**src/rtl/fan_run_scheduler_if.sv**
```systemverilog
// Request channel between the menu/gesture front end and the fan run scheduler.
// The front end (master) offers a gear/clean request; the scheduler (slave) returns ready.
interface fan_run_scheduler_if;
    logic       req_valid;
    logic [3:0] req_mode;
    logic       req_ready;

    modport master (
        output req_valid,
        output req_mode,
        input  req_ready
    );

    modport slave (
        input  req_valid,
        input  req_mode,
        output req_ready
    );
endinterface

```
**src/rtl/fan_run_scheduler.sv**
```systemverilog
// Range-hood fan run scheduler: gear selection, timed high-gear burst, self-clean
// countdown, delayed stop, run-time accumulation and clean reminder.
// Optional feature macro: SCHED_BEEP_EN (builds the beep_pulse generator; otherwise 0).
module fan_run_scheduler #(
    parameter int unsigned HIGH_LIMIT_S = 60,
    parameter int unsigned CLEAN_S      = 180,
    parameter int unsigned OFF_DELAY_S  = 10,
    parameter int unsigned CNT_W        = 8
) (
    input  logic                 clk,
    input  logic                 reset,
    input  logic                 tick_1s,
    input  logic                 power_on,
    fan_run_scheduler_if.slave   req,
    input  logic [15:0]          reminder_limit,
    output logic [1:0]           fan_gear,
    output logic                 cleaning,
    output logic [CNT_W-1:0]     remain_s,
    output logic [15:0]          work_s,
    output logic                 clean_reminder,
    output logic                 beep_pulse
);

    typedef enum logic [2:0] {
        S_IDLE,
        S_LOW,
        S_MID,
        S_HIGH,
        S_CLEAN,
        S_DELAY_OFF
    } state_t;

    localparam logic [3:0] MODE_OFF   = 4'd0;
    localparam logic [3:0] MODE_LOW   = 4'd1;
    localparam logic [3:0] MODE_MID   = 4'd2;
    localparam logic [3:0] MODE_HIGH  = 4'd3;
    localparam logic [3:0] MODE_CLEAN = 4'd4;

    state_t             state_q;
    state_t             state_d;
    logic [CNT_W-1:0]   remain_d;
    logic [15:0]        work_d;
    logic               take_req;
    logic               expire;
    logic               clean_done;

    function automatic logic [1:0] gear_of(input state_t s);
        case (s)
            S_LOW, S_DELAY_OFF: gear_of = 2'd1;
            S_MID:              gear_of = 2'd2;
            S_HIGH, S_CLEAN:    gear_of = 2'd3;
            default:            gear_of = 2'd0;
        endcase
    endfunction

    assign req.req_ready    = power_on & (state_q != S_CLEAN);
    assign clean_reminder   = (work_s >= reminder_limit);

    // Next state and countdown: an effective request overrides the tick; ignored
    // requests (off in IDLE/DELAY_OFF, clean outside IDLE, unknown modes) let the
    // countdown run on; loss of power overrides everything.
    always_comb begin
        state_d    = state_q;
        remain_d   = remain_s;
        take_req   = 1'b0;
        expire     = 1'b0;
        clean_done = 1'b0;

        if (req.req_valid && req.req_ready) begin
            case (req.req_mode)
                MODE_LOW: begin
                    state_d  = S_LOW;
                    remain_d = '0;
                    take_req = 1'b1;
                end
                MODE_MID: begin
                    state_d  = S_MID;
                    remain_d = '0;
                    take_req = 1'b1;
                end
                MODE_HIGH: begin
                    state_d  = S_HIGH;
                    remain_d = CNT_W'(HIGH_LIMIT_S);
                    take_req = 1'b1;
                end
                MODE_OFF: begin
                    if (state_q inside {S_LOW, S_MID, S_HIGH}) begin
                        state_d  = S_DELAY_OFF;
                        remain_d = CNT_W'(OFF_DELAY_S);
                        take_req = 1'b1;
                    end
                end
                MODE_CLEAN: begin
                    if (state_q == S_IDLE) begin
                        state_d  = S_CLEAN;
                        remain_d = CNT_W'(CLEAN_S);
                        take_req = 1'b1;
                    end
                end
                default: ;
            endcase
        end

        if (!take_req && tick_1s && (state_q inside {S_HIGH, S_CLEAN, S_DELAY_OFF})) begin
            if (remain_s == CNT_W'(1)) begin
                remain_d = '0;
                expire   = 1'b1;
                state_d  = (state_q == S_HIGH) ? S_MID : S_IDLE;
            end else begin
                remain_d = remain_s - CNT_W'(1);
            end
        end

        if (!power_on) begin
            state_d  = S_IDLE;
            remain_d = '0;
            expire   = 1'b0;
        end

        clean_done = expire && (state_q == S_CLEAN);
    end

    // Run-time accumulator: counts powered-fan seconds outside self-clean, saturating.
    always_comb begin
        work_d = work_s;
        if (tick_1s && (fan_gear != 2'd0) && (state_q != S_CLEAN) && (work_s != '1)) begin
            work_d = work_s + 16'd1;
        end
        if (clean_done) begin
            work_d = '0;
        end
    end

    // State and registered outputs.
    always_ff @(posedge clk) begin
        if (reset) begin
            state_q  <= S_IDLE;
            fan_gear <= '0;
            cleaning <= 1'b0;
            remain_s <= '0;
            work_s   <= '0;
        end else begin
            state_q  <= state_d;
            fan_gear <= gear_of(state_d);
            cleaning <= (state_d == S_CLEAN);
            remain_s <= remain_d;
            work_s   <= work_d;
        end
    end

`ifdef SCHED_BEEP_EN
    logic reminder_q;

    // One-clk beep on high-gear timeout, clean completion and a rising clean reminder.
    always_ff @(posedge clk) begin
        if (reset) begin
            beep_pulse <= 1'b0;
            reminder_q <= 1'b0;
        end else begin
            beep_pulse <= (expire && (state_q inside {S_HIGH, S_CLEAN}))
                          || (clean_reminder && !reminder_q);
            reminder_q <= clean_reminder;
        end
    end
`else
    assign beep_pulse = 1'b0;
`endif

endmodule

```
**src/flat_wrapper.sv**
```systemverilog
// flat-port wrapper written by rule: the top's interface ports become plain ports
module fan_run_scheduler_flat 
#(
    parameter int unsigned HIGH_LIMIT_S = 60,
    parameter int unsigned CLEAN_S      = 180,
    parameter int unsigned OFF_DELAY_S  = 10,
    parameter int unsigned CNT_W        = 8
)
  (clk, reset, tick_1s, power_on, reminder_limit, fan_gear, cleaning, remain_s, work_s, clean_reminder, beep_pulse, req_req_valid, req_req_mode, req_req_ready);
  fan_run_scheduler_if req_i ();
  input  logic clk;
  input  logic reset;
  input  logic tick_1s;
  input  logic power_on;
  input  logic [15:0] reminder_limit;
  output logic [1:0] fan_gear;
  output logic cleaning;
  output logic [CNT_W-1:0] remain_s;
  output logic [15:0] work_s;
  output logic clean_reminder;
  output logic beep_pulse;
  input wire logic [$bits(req_i.req_valid)-1:0] req_req_valid;
  input wire logic [$bits(req_i.req_mode)-1:0] req_req_mode;
  output wire logic [$bits(req_i.req_ready)-1:0] req_req_ready;
  assign req_i.req_valid = req_req_valid;
  assign req_i.req_mode = req_req_mode;
  assign req_req_ready = req_i.req_ready;
  fan_run_scheduler #(.HIGH_LIMIT_S(HIGH_LIMIT_S), .CLEAN_S(CLEAN_S), .OFF_DELAY_S(OFF_DELAY_S), .CNT_W(CNT_W)) u_core (.clk(clk), .reset(reset), .tick_1s(tick_1s), .power_on(power_on), .req(req_i), .reminder_limit(reminder_limit), .fan_gear(fan_gear), .cleaning(cleaning), .remain_s(remain_s), .work_s(work_s), .clean_reminder(clean_reminder), .beep_pulse(beep_pulse));
endmodule
```
**config.mk**
```make
export PLATFORM = asap7
export DESIGN_NAME = fan_run_scheduler_flat
export DESIGN_NICKNAME = d
export VERILOG_FILES = /design/src/rtl/fan_run_scheduler_if.sv /design/src/rtl/fan_run_scheduler.sv /design/src/flat_wrapper.sv
export SDC_FILE = /design/constraint.sdc
export NUM_CORES = 1
export LEC_CHECK = 0
export ABC_AREA = 1
export ABC_CLOCK_PERIOD_IN_PS = 450
export BUFFER_PORTS_ARGS = -buffer_cell BUFx2_ASAP7_75t_R
export CORE_ASPECT_RATIO = 0.7
export CORE_MARGIN = 1
export CORE_UTILIZATION = 45
export CORNER = BC
export CTS_CLUSTER_SIZE = 8
export DETAILED_ROUTE_END_ITERATION = 16
export PLACE_DENSITY_LB_ADDON = 0.3
export REMOVE_ABC_BUFFERS = 1
export SLEW_MARGIN = 20
export SYNTH_ARGS = -nofsm -noshare
export SYNTH_HDL_FRONTEND = slang
export SYNTH_SLANG_ARGS = --single-unit
```
**constraint.sdc**
```tcl
# times in ps, capacitances in fF
create_clock -name clk -period 450 [get_ports clk]
set_clock_uncertainty 5 [all_clocks]
set_input_delay 67.5 -clock clk [delete_from_list [all_inputs] [get_ports clk]]
set_output_delay 67.5 -clock clk [all_outputs]
set_load 5 [all_outputs]
```
==> Word level (Yosys, flattened, before mapping) <==
Cells that the tools add are included.
{ "classes": {"n_mux": 22, "add_sub_neg": 2, "n_mul": 0, "shift": 0, "eq_ne": 19, "reduce_logical": 22, "div_mod_pow": 0, "magnitude_cmp": 1, "bitwise": 2} }
{ "ops": {"columns": ["cell", "count"], "rows": [
  ["8-bit 2-to-1 mux", 5],
  ["8-bit one-hot mux with 4 select lines", 1],
  ["3-bit 2-to-1 mux", 6],
  ["16-bit by 1-bit adder with 16-bit output, second input constant", 1],
  ["16-bit >= comparator", 1],
  ["16-bit != test, second input constant", 1],
  ["3-bit one-hot mux with 5 select lines", 1],
  ["3-bit by 2-bit == test with 1-bit output, second input constant", 4],
  ["3-bit == test, second input constant", 4],
  ["2-bit OR reduction", 5],
  ["4-bit by 2-bit == test with 1-bit output, second input constant", 2],
  ["8-bit by 1-bit == test with 1-bit output, second input constant", 1],
  ["8-bit by 1-bit subtractor with 8-bit output, second input constant", 1],
  ["1-bit logical AND", 7],
  ["3-bit by 1-bit == test with 1-bit output, second input constant", 2],
  ["1-bit 2-to-1 mux", 6],
  ["3-bit by 1-bit != test with 1-bit output, second input constant", 2],
  ["2-bit one-hot mux with 3 select lines", 1],
  ["3-bit nonzero test", 2],
  ["5-bit nonzero test", 1],
  ["4-bit by 1-bit == test with 1-bit output, second input constant", 1],
  ["4-bit by 3-bit == test with 1-bit output, second input constant", 1],
  ["4-bit zero test", 1],
  ["4-bit AND reduction", 1],
  ["other kinds (9)", 10]
]} }
{ "word_totals": {"inputBits": 25, "reg_bits": 30, "ram_bits": 0, "latchBits": 0, "out_inout_bits": 30, "romBits": 0, "wordCells": 73, "memories": 0} }

==> Logic depth before layout (Yosys ltp) <==
Gate-level depths: netlist (run 1).
{ "depth": {"word_depth": 13, "mapped_depth": 11, "mapped_depth_nobuf": 10} }

==> Worst setup path after synthesis (run 1) <==
Ideal clock, no wire load.
{ "synth_timing": {"path_kind": "input -> register", "from": "input port req_req_mode[2]", "to": "register u_core.work_s[8]", "n_path_buf": 0, "cell_stages": 10, "setup_time_ps": 15.0, "setup_slack_ps": 202.8, "required_time_ps": 430.0, "t_arrival_ps": 227.2, "cell_sequence": "NOR2x2 NAND2x1 NOR2x1 AOI21x1 AOI21x1 NAND2x1 OAI21x1 INVx6 OAI21x1 AOI21x1"} }
{ "synth_via": {"elab_chain_len": 11, "word_cells_on_any_way": 15, "cone_classes": "eq/ne (4); mux (4); reduce/logical (7)"} }
{ "synth_lines": {"columns": ["element", "line_no", "source"], "rows": [
  ["start: declaration", "flat_wrapper.sv:23", "input wire logic [$bits(req_i.req_mode)-1:0] req_req_mode;"],
  ["4-bit by 1-bit == test with 1-bit output or 4-bit by 2-bit == test with 1-bit output (tied branches)", "fan_run_scheduler.sv:70", "case (req.req_mode)"],
  ["3-bit OR reduction (no line)", null, null],
  ["1-bit one-hot mux with 3 select lines *", "fan_run_scheduler.sv:70", null],
  ["1-bit 2-to-1 mux *", "fan_run_scheduler.sv:69", "if (req.req_valid && req.req_ready) begin"],
  ["1-bit zero test *", "fan_run_scheduler.sv:104", "if (!take_req && tick_1s && (state_q inside {S_HIGH, S_CLEAN, S_DELAY_OFF})) begin"],
  ["1-bit logical AND * (2 in a row)", "fan_run_scheduler.sv:104", null],
  ["1-bit 2-to-1 mux *", "fan_run_scheduler.sv:104", null],
  ["1-bit 2-to-1 mux *", "fan_run_scheduler.sv:114", "if (!power_on) begin"],
  ["1-bit logical AND *", "fan_run_scheduler.sv:120", "clean_done = expire && (state_q == S_CLEAN);"],
  ["2-bit OR reduction (no line) *", null, null],
  ["end signal: assignment", "fan_run_scheduler.sv:147", "work_s <= work_d;"],
  ["end: declaration", "fan_run_scheduler.sv:19", "output logic [15:0] work_s,"]
]} }
Mark *: on every way between the ends. The rest lies on a longest branch, timed or not.
A chain may end at the register's enable or synchronous reset.

==> Final worst setup path (run 1) <==
{ "layout_timing": {"from": "register u_core.work_s[7]", "to": "output port clean_reminder"} }
{ "layout_via": {"elab_chain_len": 1} }
{ "layout_lines": {"columns": ["element", "line_no", "source"], "rows": [
  ["16-bit >= comparator", "fan_run_scheduler.sv:57", "assign clean_reminder = (work_s >= reminder_limit);"],
  ["end: declaration", "flat_wrapper.sv:20", "output logic clean_reminder;"]
]} }
Every way passes these cells.

==> results of run 1 <==
==> flip-flops by register name (all words and copies together) (netlist names) <==
signal           flops
u_core.state_q       3
u_core.cleaning      1
u_core.remain_s      8
u_core.fan_gear      2
u_core.work_s       16
==> layout make-up <==
| class | count | area (um^2) |
|---|---|---|
| clock buffer | 8 | 0.787 |
| fill | 403 | 32.7 |
| inverter | 61 | 2.81 |
| multi-input combinational | 197 | 21.5 |
| sequential | 30 | 8.75 |
| tap | 52 | 1.52 |
| tie | 1 | 0.0437 |
| timing repair buffer | 53 | 3.86 |
==> routing by layer <==
| layer | track usage [%] | part of all wire [%] | vias up |
|---|---|---|---|
| M6 | 0 | 0 | 0 |
| M3 | 12.5 | 43 | 141 |
| M7 | 0 | 0 | - |
| M1 | - | - | 1055 |
| M4 | 2.77 | 11 | 36 |
| M5 | 1.90 | 3.7 | 0 |
| M2 | 17.1 | 42 | 1317 |
==> worst max-delay path: stages (launching register included) <==
cell and delay [ps]:
DFFHQNx1 51, AND2x2 24, OR5x1 35, OAI22x1 12, AOI211x1 18, OAI21x1 11
BUFx2 20
==> worst max-delay path by stage <==
stage                       endpoint  cells after the start  slack (ps)
finish                clean_reminder                      6         167
CTS                   clean_reminder                      7         166
detailed placement  u_core.work_s[8]                     11         166
global placement    u_core.work_s[8]                     11         170
global route          clean_reminder                      7         158
floorplan           u_core.work_s[3]                      8         195
==> cells by family (layout without fill, tap and decap cells) <==
family | count (synthesis) | after routing
other | 1 | 1
buffers and inverters | 64 | 122
AO/OA/AOI/OAI | 72 | 72
adder cells (fa/ha/maj) | 2 | 2
XOR/XNOR | 10 | 10
flip-flops | 30 | 30
AND/OR/NAND/NOR | 113 | 113
==> report_power, final <==
group	switching (mW)	total [mW]	internal, mW
logic	0.0167	0.0284	0.0117
clock network	0.0355	0.0735	0.0380
registers	0.000600	0.101	0.100
total	0.0528	0.203	0.150
==> metrics by stage <==
step | hold slack [ps] | worst slack, ps | total power [mW]
finish | 36.4 | 167 | 0.203
global route | 35.2 | 158 | 0.208
CTS | 36.2 | 166 | 0.204
detailed placement | 37.9 | 166 | 0.134
global placement | 36.5 | 170 | 0.133
floorplan | 32.9 | 195 | 0.124
==> Yosys cell counts, types with 2 or more instances <==
master / number / area [um^2]
INVx1: 55 / 2.41
NOR2x1: 35 / 3.06
NAND2x1: 32 / 2.80
DFFHQNx1: 30 / 8.75
AND2x2: 15 / 1.31
AOI21x1: 15 / 1.75
OAI21x1: 15 / 1.75
OA21x2: 11 / 1.12
AND3x1: 10 / 0.875
AO21x1: 10 / 0.875
XOR2x2: 10 / 1.60
INVx2: 5 / 0.292
OA211x2: 5 / 0.583
AND4x1: 4 / 0.408
AO22x1: 4 / 0.525
AOI211x1: 4 / 0.700
AOI221x1: 3 / 0.612
NAND3x1: 3 / 0.481
NOR2x2: 3 / 0.437
AOI22x1: 2 / 0.292
MAJx2: 2 / 0.262
NAND2x2: 2 / 0.292
NOR3x1: 2 / 0.321
OAI22x1: 2 / 0.292
OR5x1: 2 / 0.233
==> results by group, run 1 <==
Hold path
  – Hold depth: 2
  – WHS Endpoint: u_core.state_q[2]
  – Hold Crit Class: primary input to flip-flop
  – Hold Path Origin: reset

Clock tree
  – Clk root buf: BUFx2
  – CTS sink cnt: 30
  – CTS tree: built
  – PostCTS Resize Cnt: 0
  – Cts hold-fix bufs: 0
  – CTS Buf Count: 5
  – CTS Buffer Depth: 2
  – Clk Latency, worst-skew pair: 37 ps
  – Clock input transition at the sequential cells of the worst setup and hold paths: 22 ps
  – Post-CTS Setup Bufs: 0
  – H-tree Lvls: 2

Critical path
  – CP Launch Type: flip-flop
  – Req. time, crit path: 378 ps
  – Reg2reg path depth: 10
  – CP Data Arrival Time: 211 ps
  – Crit path max fanout: 4
  – Worst Setup SP: u_core.work_s[7]
  – FF-to-FF End: u_core.work_s[3]
  – RR Startpoint: u_core.work_s[0]
  – Register-to-register setup slack: 175 ps
  – Crit end category: output pin
  – Setup CP Type: flip-flop to output pin

Yosys
  – Post-synthesis compound-gate area fraction: 25.9%
  – Most used DFF post-synth: DFFHQNx1
  – Post-synthesis adder-cell area fraction: 0.785%
  – Area share of and/or/nand/nor cells after synthesis: 32.9%
  – Main combinational cell family by area after synthesis: simple AND/OR/NAND/NOR gates
  – Post-Syn Instances: 292
  – Synth unique cells: 36
  – Synth Area per Inst: 0.114 um^2
  – Asr flop ratio synth: 0%
  – Flops & latches, synth: 30
  – Sequential area share after synthesis: 26.2%
  – Synthesized area: 33.4 um^2
  – Xor/xnor share of the synthesized area: 4.80%
  – Yosys warnings: 1

Timing
  – RSZ-0062 raised after global routing: false
  – Slew HR: 73.3%
  – Final setup fails: 0
  – Min Tclk post-route: 283 ps
  – Max-slew violations: 0
  – Achievable frequency: 3530 MHz
  – Worst Tran Pin Value: 85.5 ps
  – Setup TNS: 0 ps
  – Hold Fails Final Rpt: 0
  – Period utilization: 62.9%

Floorplan
  – Initial core utilization: 46.4%
  – DIE AREA: 113 um^2
  – FP Rows: 26
  – Chip width: 12.3 um
  – Height of the die: 9.21 um
  – Core area: 72.0 um^2
  – IO Pins: 55

Pwr
  – Pleak: 24.6 nW
  – VDD IR max: 2.05 mV
  – Pwr Density: 5160 nW/um^2

Final layout
  – ANT cells: 0
  – Commonest non-fill, non-tap cell in the layout: BUFx2
  – Share of post-route cells with drive strength above 1: 34.0%
  – Most frequent cells in the layout: BUFx2, INVx1, NOR2x1
  – Core Util, Final: 54.6%
  – P&R area growth vs syn: 17.5%
  – Nets: 374
  – Cell area after layout: 39.3 um^2
  – Cell Count, Final, Fillers Out: 402

Placement
  – GPL Wtd Cong: 0.591
  – Port Buffers: 53
  – Post-DP Area: 38.5 um^2
  – Hpwl dp: 533 um
  – Placed insts: 394

Global routing
  – Largest net degree at the start of global routing: 13
  – Gr usage total: 7.01%
  – Vias in the first global route: 2434
  – First-pass GRT wire length: 1050 um
  – Grt total ovfl: 0

Drt
  – Final ANT Viol Nets: 0
  – DRT iter0 DRCs: 44
  – Total Routed Length: 623 um
  – Detailed-route via count: 2549
  – WL/cell: 1.55 um
  – Via-to-Cell Ratio: 6.34
  – Drt first pass iters: 2
  – M2 Wirelength: 264 um
  – M4 Wirelength: 66 um
  – Post-route DRC: 0
  – Wire length on M3: 269 um

Outcome
  – Outcome: finished, final reports clean

Job
  – Max Cap Violations: 0
No activity file was read; power rests on OpenSTA's default activity.
==> run 2, diff against run 1 <==
Settings changed: ABC_CLOCK_PERIOD_IN_PS 450 to 230.
Clock period 450 ps to 230 ps, I/O delays scaled along.
==> run 2 against run 1 <==
The run now ends with setup timing unresolved. Routed wire length is 5.1% higher. Design area rose by 7.4%. Non-clock buffer count grew 31. Critical path depth up 1.
==> results by group, run 2 (synthesis gave the netlist of run 1 again) <==
Final layout
  – Largest regs: u_core.work_s: 16 flops, u_core.remain_s: 8 flops, u_core.state_q: 3 flops
  – P&R area growth vs syn: 26.2%
  – Top reg by flops: u_core.work_s
  – Most frequent cells in the layout: BUFx2, INVx1, NOR2x1
  – Nets: 405
  – Share of post-route cells with drive strength above 1: 41.3%
  – ANT cells: 0
  – Commonest non-fill, non-tap cell in the layout: BUFx2
  – Largest register FFs: 16

Timing
  – Period utilization: 103%
  – Min Tclk post-route: 238 ps
  – Max-slew violations: 0
  – RSZ-0062 raised after global routing: true
  – Achievable frequency: 4200 MHz
  – Slew HR: 81.1%
  – Final setup fails: 1
  – Hold Fails Final Rpt: 0
  – Final WS setup: -7.91 ps
  – Setup TNS: -7.91 ps
  – Worst Tran Pin Value: 60.3 ps

Floorplan
  – Chip width: 12.3 um
  – Core area: 72.0 um^2
  – FP Rows: 26
  – IO Pins: 55
  – Initial core utilization: 46.4%
  – DIE AREA: 113 um^2
  – Height of the die: 9.21 um

Critical path
  – CP Data Arrival Time: 198 ps
  – Critical Path End: clean_reminder
  – Setup CP Type: flip-flop to output pin
  – Crit end category: output pin
  – CP Launch Type: flip-flop
  – Worst Setup SP: u_core.work_s[5]
  – FF-to-FF End: u_core.work_s[4]
  – Crit path max fanout: 2
  – Reg2reg path depth: 11
  – Register-to-register setup slack: 5 ps
  – RR Startpoint: u_core.work_s[0]
  – Req. time, crit path: 191 ps

Outcome
  – Failing checks: setup timing
  – Outcome: complete, but fails checks

Clock tree
  – CTS Buf Count: 5
  – Clock input transition at the sequential cells of the worst setup and hold paths: 22 ps
  – Clk Latency, worst-skew pair: 37 ps
  – CTS tree: built
  – Clk root buf: BUFx2
  – CTS sink cnt: 30
  – CTS Buffer Depth: 2
  – H-tree Lvls: 2

Pwr
  – Pwr Density: 8700 nW/um^2
  – VDD IR max: 3.19 mV
  – Pleak: 29.0 nW

Global routing
  – Grt total ovfl: 0
  – Largest net degree at the start of global routing: 10
  – First-pass GRT wire length: 1070 um
  – Gr usage total: 7.14%
  – Vias in the first global route: 2474

Drt
  – WL/cell: 1.52 um
  – Detailed-route via count: 2653
  – Via-to-Cell Ratio: 6.14
  – Post-route DRC: 0
  – Total Routed Length: 655 um
  – DRT iter0 DRCs: 46
  – Final ANT Viol Nets: 0
  – Drt first pass iters: 2

Hold path
  – Hold Crit Class: primary input to flip-flop
  – Hold depth: 2

Placement
  – Hpwl dp: 549 um
  – Port Buffers: 53
  – Pre-CTS WS: 2.43 ps
  – GPL Wtd Cong: 0.598

Job
  – Max Cap Violations: 0
==> run 2: cell types whose count changed in the layout (fill, tap and decap cells not counted), sizes merged <==
cell,delta
BUF,+29
INV,+1
==> run 2: layout make-up <==
cell class / count / area, um^2
fill: 420 / 29.8
tap: 52 / 1.52
inverter: 61 / 2.84
timing repair buffer: 84 / 6.59
sequential: 30 / 8.78
clock buffer: 6 / 0.481
clock inverter: 1 / 0.0729
tie: 1 / 0.0437
multi-input combinational: 197 / 21.9
==> run 2: worst min path at each step <==
stage / endpoint / from / slack (ps)
2_1_floorplan: u_core.state_q[0] / reset / 26
3_3_place_gp: u_core.work_s[14] / u_core.work_s[14] / 37
3_5_place_dp: u_core.work_s[14] / u_core.work_s[14] / 38
4_1_cts: u_core.state_q[0] / reset / 3
5_1_grt: u_core.state_q[2] / reset / 4
6_report: u_core.state_q[2] / reset / 5
==> run 2: report_power, final <==
part	leakage [nW]	total [mW]	switching, mW	internal (mW)
sequential	5.04	0.198	0.00111	0.196
combinational	23.6	0.0583	0.0334	0.0249
clock	0.353	0.111	0.0690	0.0421
total	29.0	0.367	0.104	0.263
==> run 2: worst max-delay path, stage by stage, from the launching register on <==
cell,delay [ps]
DFFHQNx1,40
BUFx3,16
AND2x2,14
OR5x1,33
OAI22x1,12
AOI211x1,17
OAI21x1,11
BUFx3,18
==> run 2: per-layer routing <==
layer	up-vias	global-route usage, %	wire [um]
M5	0	2.41	28
M3	146	11.8	270
M6	0	0	0
M2	1356	18.2	291
M4	35	2.77	65
M1	1116	-	-
M7	-	0	0
==> run 2: repair_timing <==
action,in CTS,in global routing
setup buffers,6,9
hold buffers,0,0
pin swaps,6,6
setup endpoints to repair,1,13
resized for setup,5,5
==> run 2: per-stage QoR <==
step           util [%]  hold slack (ps)  cell area, um^2  total power [mW]  std cells
2_1_floorplan         -             25.9             33.1             0.243        289
3_3_place_gp       55.6             37.3             40.1             0.262        412
3_5_place_dp       55.6             37.7             40.1             0.263        412
4_1_cts            57.1             3.03             41.1             0.369        423
5_1_grt            58.6             4.01             42.2             0.376        432
6_report           58.6             5.09             42.2             0.367        432
==> run 3, diff against run 2 <==
Settings changed: ABC_CLOCK_PERIOD_IN_PS 230 to 220.
Clock period 230 ps to 220 ps, I/O delays scaled along.
==> run 3 against run 2 <==
The run still ends with setup timing unresolved. Global-route usage increased by 0.22 points. Final cell count grew 1.9%. First-iteration DRC count is 28% lower. Count of clock-buffer cells in the layout unchanged. Highest routed layer unchanged.
==> results by group, run 3 (synthesis gave the netlist of run 1 again) <==
Final layout
  – Cell Count, Final, Fillers Out: 440
  – Top reg by flops: u_core.work_s
  – Nets: 413
  – Share of post-route cells with drive strength above 1: 41.5%
  – Commonest non-fill, non-tap cell in the layout: BUFx2
  – ANT cells: 0
  – Reg area: 8.76 um^2
  – Core Util, Final: 59.4%
  – Multi-input logic area: 21.7 um^2
  – Layout filler cell count: 414
  – Largest register FFs: 16
  – Largest regs: u_core.work_s: 16 flops, u_core.remain_s: 8 flops, u_core.state_q: 3 flops
  – Cell area after layout: 42.7 um^2
  – P&R area growth vs syn: 27.9%
  – Most frequent cells in the layout: BUFx2, INVx1, BUFx3

Timing
  – Setup TNS: -39.6 ps
  – Final WS setup: -20.3 ps
  – Worst Hold Slack: 1.83 ps
  – Min Tclk post-route: 240 ps
  – Final setup fails: 4
  – Achievable frequency: 4160 MHz
  – Period utilization: 109%
  – Max-slew violations: 0
  – Hold Fails Final Rpt: 0
  – Slew HR: 81.7%
  – RSZ-0062 raised after global routing: true
  – Worst Tran Pin Value: 58.4 ps

Drt
  – Wire length on M3: 274 um
  – Via-to-Cell Ratio: 6.16
  – DRT iter0 DRCs: 33
  – Detailed-route via count: 2710
  – Drt first pass iters: 4
  – M4 Wirelength: 75 um
  – WL/cell: 1.50 um
  – Post-route DRC: 0
  – M2 Wirelength: 284 um
  – Final ANT Viol Nets: 0
  – Total Routed Length: 661 um

Hold path
  – Hold Crit Class: primary input to flip-flop
  – WHS Endpoint: u_core.state_q[0]
  – Hold depth: 2
  – Hold Path Origin: reset

Pwr
  – Clock group share of total power: 30.2%
  – VDD IR max: 3.10 mV
  – Pwr Density: 9040 nW/um^2
  – Power share of the combinational group: 16.3%
  – PnR Total Power: 0.386 mW
  – Pleak: 29.7 nW
  – Switching power: 0.109 mW
  – Sw Ratio: 28.3%
  – Internal power: 0.277 mW
  – Sequential power share: 53.5%

Global routing
  – M4 usage: 2.80%
  – Grt total ovfl: 0
  – Vias in the first global route: 2573
  – GRT M2 Usage: 18.7%
  – M3 GRT Util: 12.3%
  – Gr usage total: 7.36%
  – First-pass GRT wire length: 1100 um
  – GRT busiest layer: M2
  – Largest net degree at the start of global routing: 10

Clock tree
  – Clk root buf: BUFx2
  – CTS tree: built
  – Clk Latency, worst-skew pair: 37 ps
  – Clock input transition at the sequential cells of the worst setup and hold paths: 22 ps
  – H-tree Lvls: 2
  – CTS Buffer Depth: 2
  – CTS Buf Count: 5
  – CTS sink cnt: 30

Critical path
  – Setup CP Type: flip-flop to output pin
  – RR Startpoint: u_core.work_s[0]
  – Crit end category: output pin
  – CP dominant cell by count: BUFx3
  – Family with the most delay on the worst path: simple AND/OR/NAND/NOR gates
  – Register-to-register setup slack: -7 ps
  – Crit path max fanout: 3
  – CP Launch Type: flip-flop
  – Req. time, crit path: 182 ps
  – FF-to-FF End: u_core.work_s[4]
  – CP max-delay cell: DFFHQNx1
  – CP Buf/Inv Count: 2
  – Number of cells on the critical path: 7
  – Reg2reg path depth: 11
  – CP Cell Sequence: BUFx3 -> AND2x2 -> OR5x1 -> OAI22x1 -> AOI211x1 -> OAI21x1 -> BUFx3
  – CP Data Arrival Time: 202 ps
  – Slowest cell delay on critical path: 41 ps

Placement
  – Pre-CTS WS: 1.23 ps
  – Hpwl dp: 561 um
  – GPL Wtd Cong: 0.593
  – Post-DP Area: 41.2 um^2
  – Placed insts: 425
  – Port Buffers: 53

Floorplan
  – Initial core utilization: 46.4%
  – Core area: 72.0 um^2
  – DIE AREA: 113 um^2
  – Chip width: 12.3 um
  – Height of the die: 9.21 um
  – IO Pins: 55
  – FP Rows: 26

Outcome
  – Failing checks: setup timing
  – Outcome: complete, but fails checks

Job
  – Max Cap Violations: 0
[run 3: routing by layer]
layer  vias to the layer above  part of all wire [%]
M7                           -                     0
M6                           0                     0
M1                        1132                     -
M5                           0                   4.1
M2                        1379                    43
M3                         162                    41
M4                          37                    11
[run 3: how the worst max path moves through the flow]
stage / from / endpoint / slack [ps]
5_1_grt: u_core.work_s[0] / clean_reminder / -30
6_report: u_core.work_s[7] / clean_reminder / -20
4_1_cts: u_core.work_s[6] / clean_reminder / -24
2_1_floorplan: u_core.work_s[10] / u_core.work_s[3] / -35
3_3_place_gp: u_core.work_s[1] / u_core.work_s[9] / 4
3_5_place_dp: u_core.work_s[1] / u_core.work_s[9] / 1
[run 3: repair_timing]
item                                    in CTS  in global routing
hold buffers                                 0                  0
endpoints found under the setup margin       1                 20
hold endpoints to repair                     0                  0
setup buffers                                3                  5
resized for setup                            1                  5
pin swaps                                    6                  9
[run 3: area by class of cell]
cell class | instances | share of cell area (%)
Multi-Input combinational cell | 197 | 50.8
Sequential cell | 30 | 20.5
Timing Repair Buffer | 92 | 17.2
Inverter | 61 | 6.62
Tap cell | 52 | 3.55
Clock buffer | 6 | 1.13
Clock inverter | 1 | 0.171
Tie cell | 1 | 0.102
[run 3: power by group through the flow]
stage | sequential (mW) | combinational, mW | clock [mW]
2_1_floorplan | 0.215 | 0.0394 | 0
3_3_place_gp | 0.215 | 0.0613 | 0
3_5_place_dp | 0.215 | 0.0617 | 0
4_1_cts | 0.206 | 0.0619 | 0.119
5_1_grt | 0.206 | 0.0656 | 0.126
6_report | 0.207 | 0.0629 | 0.117
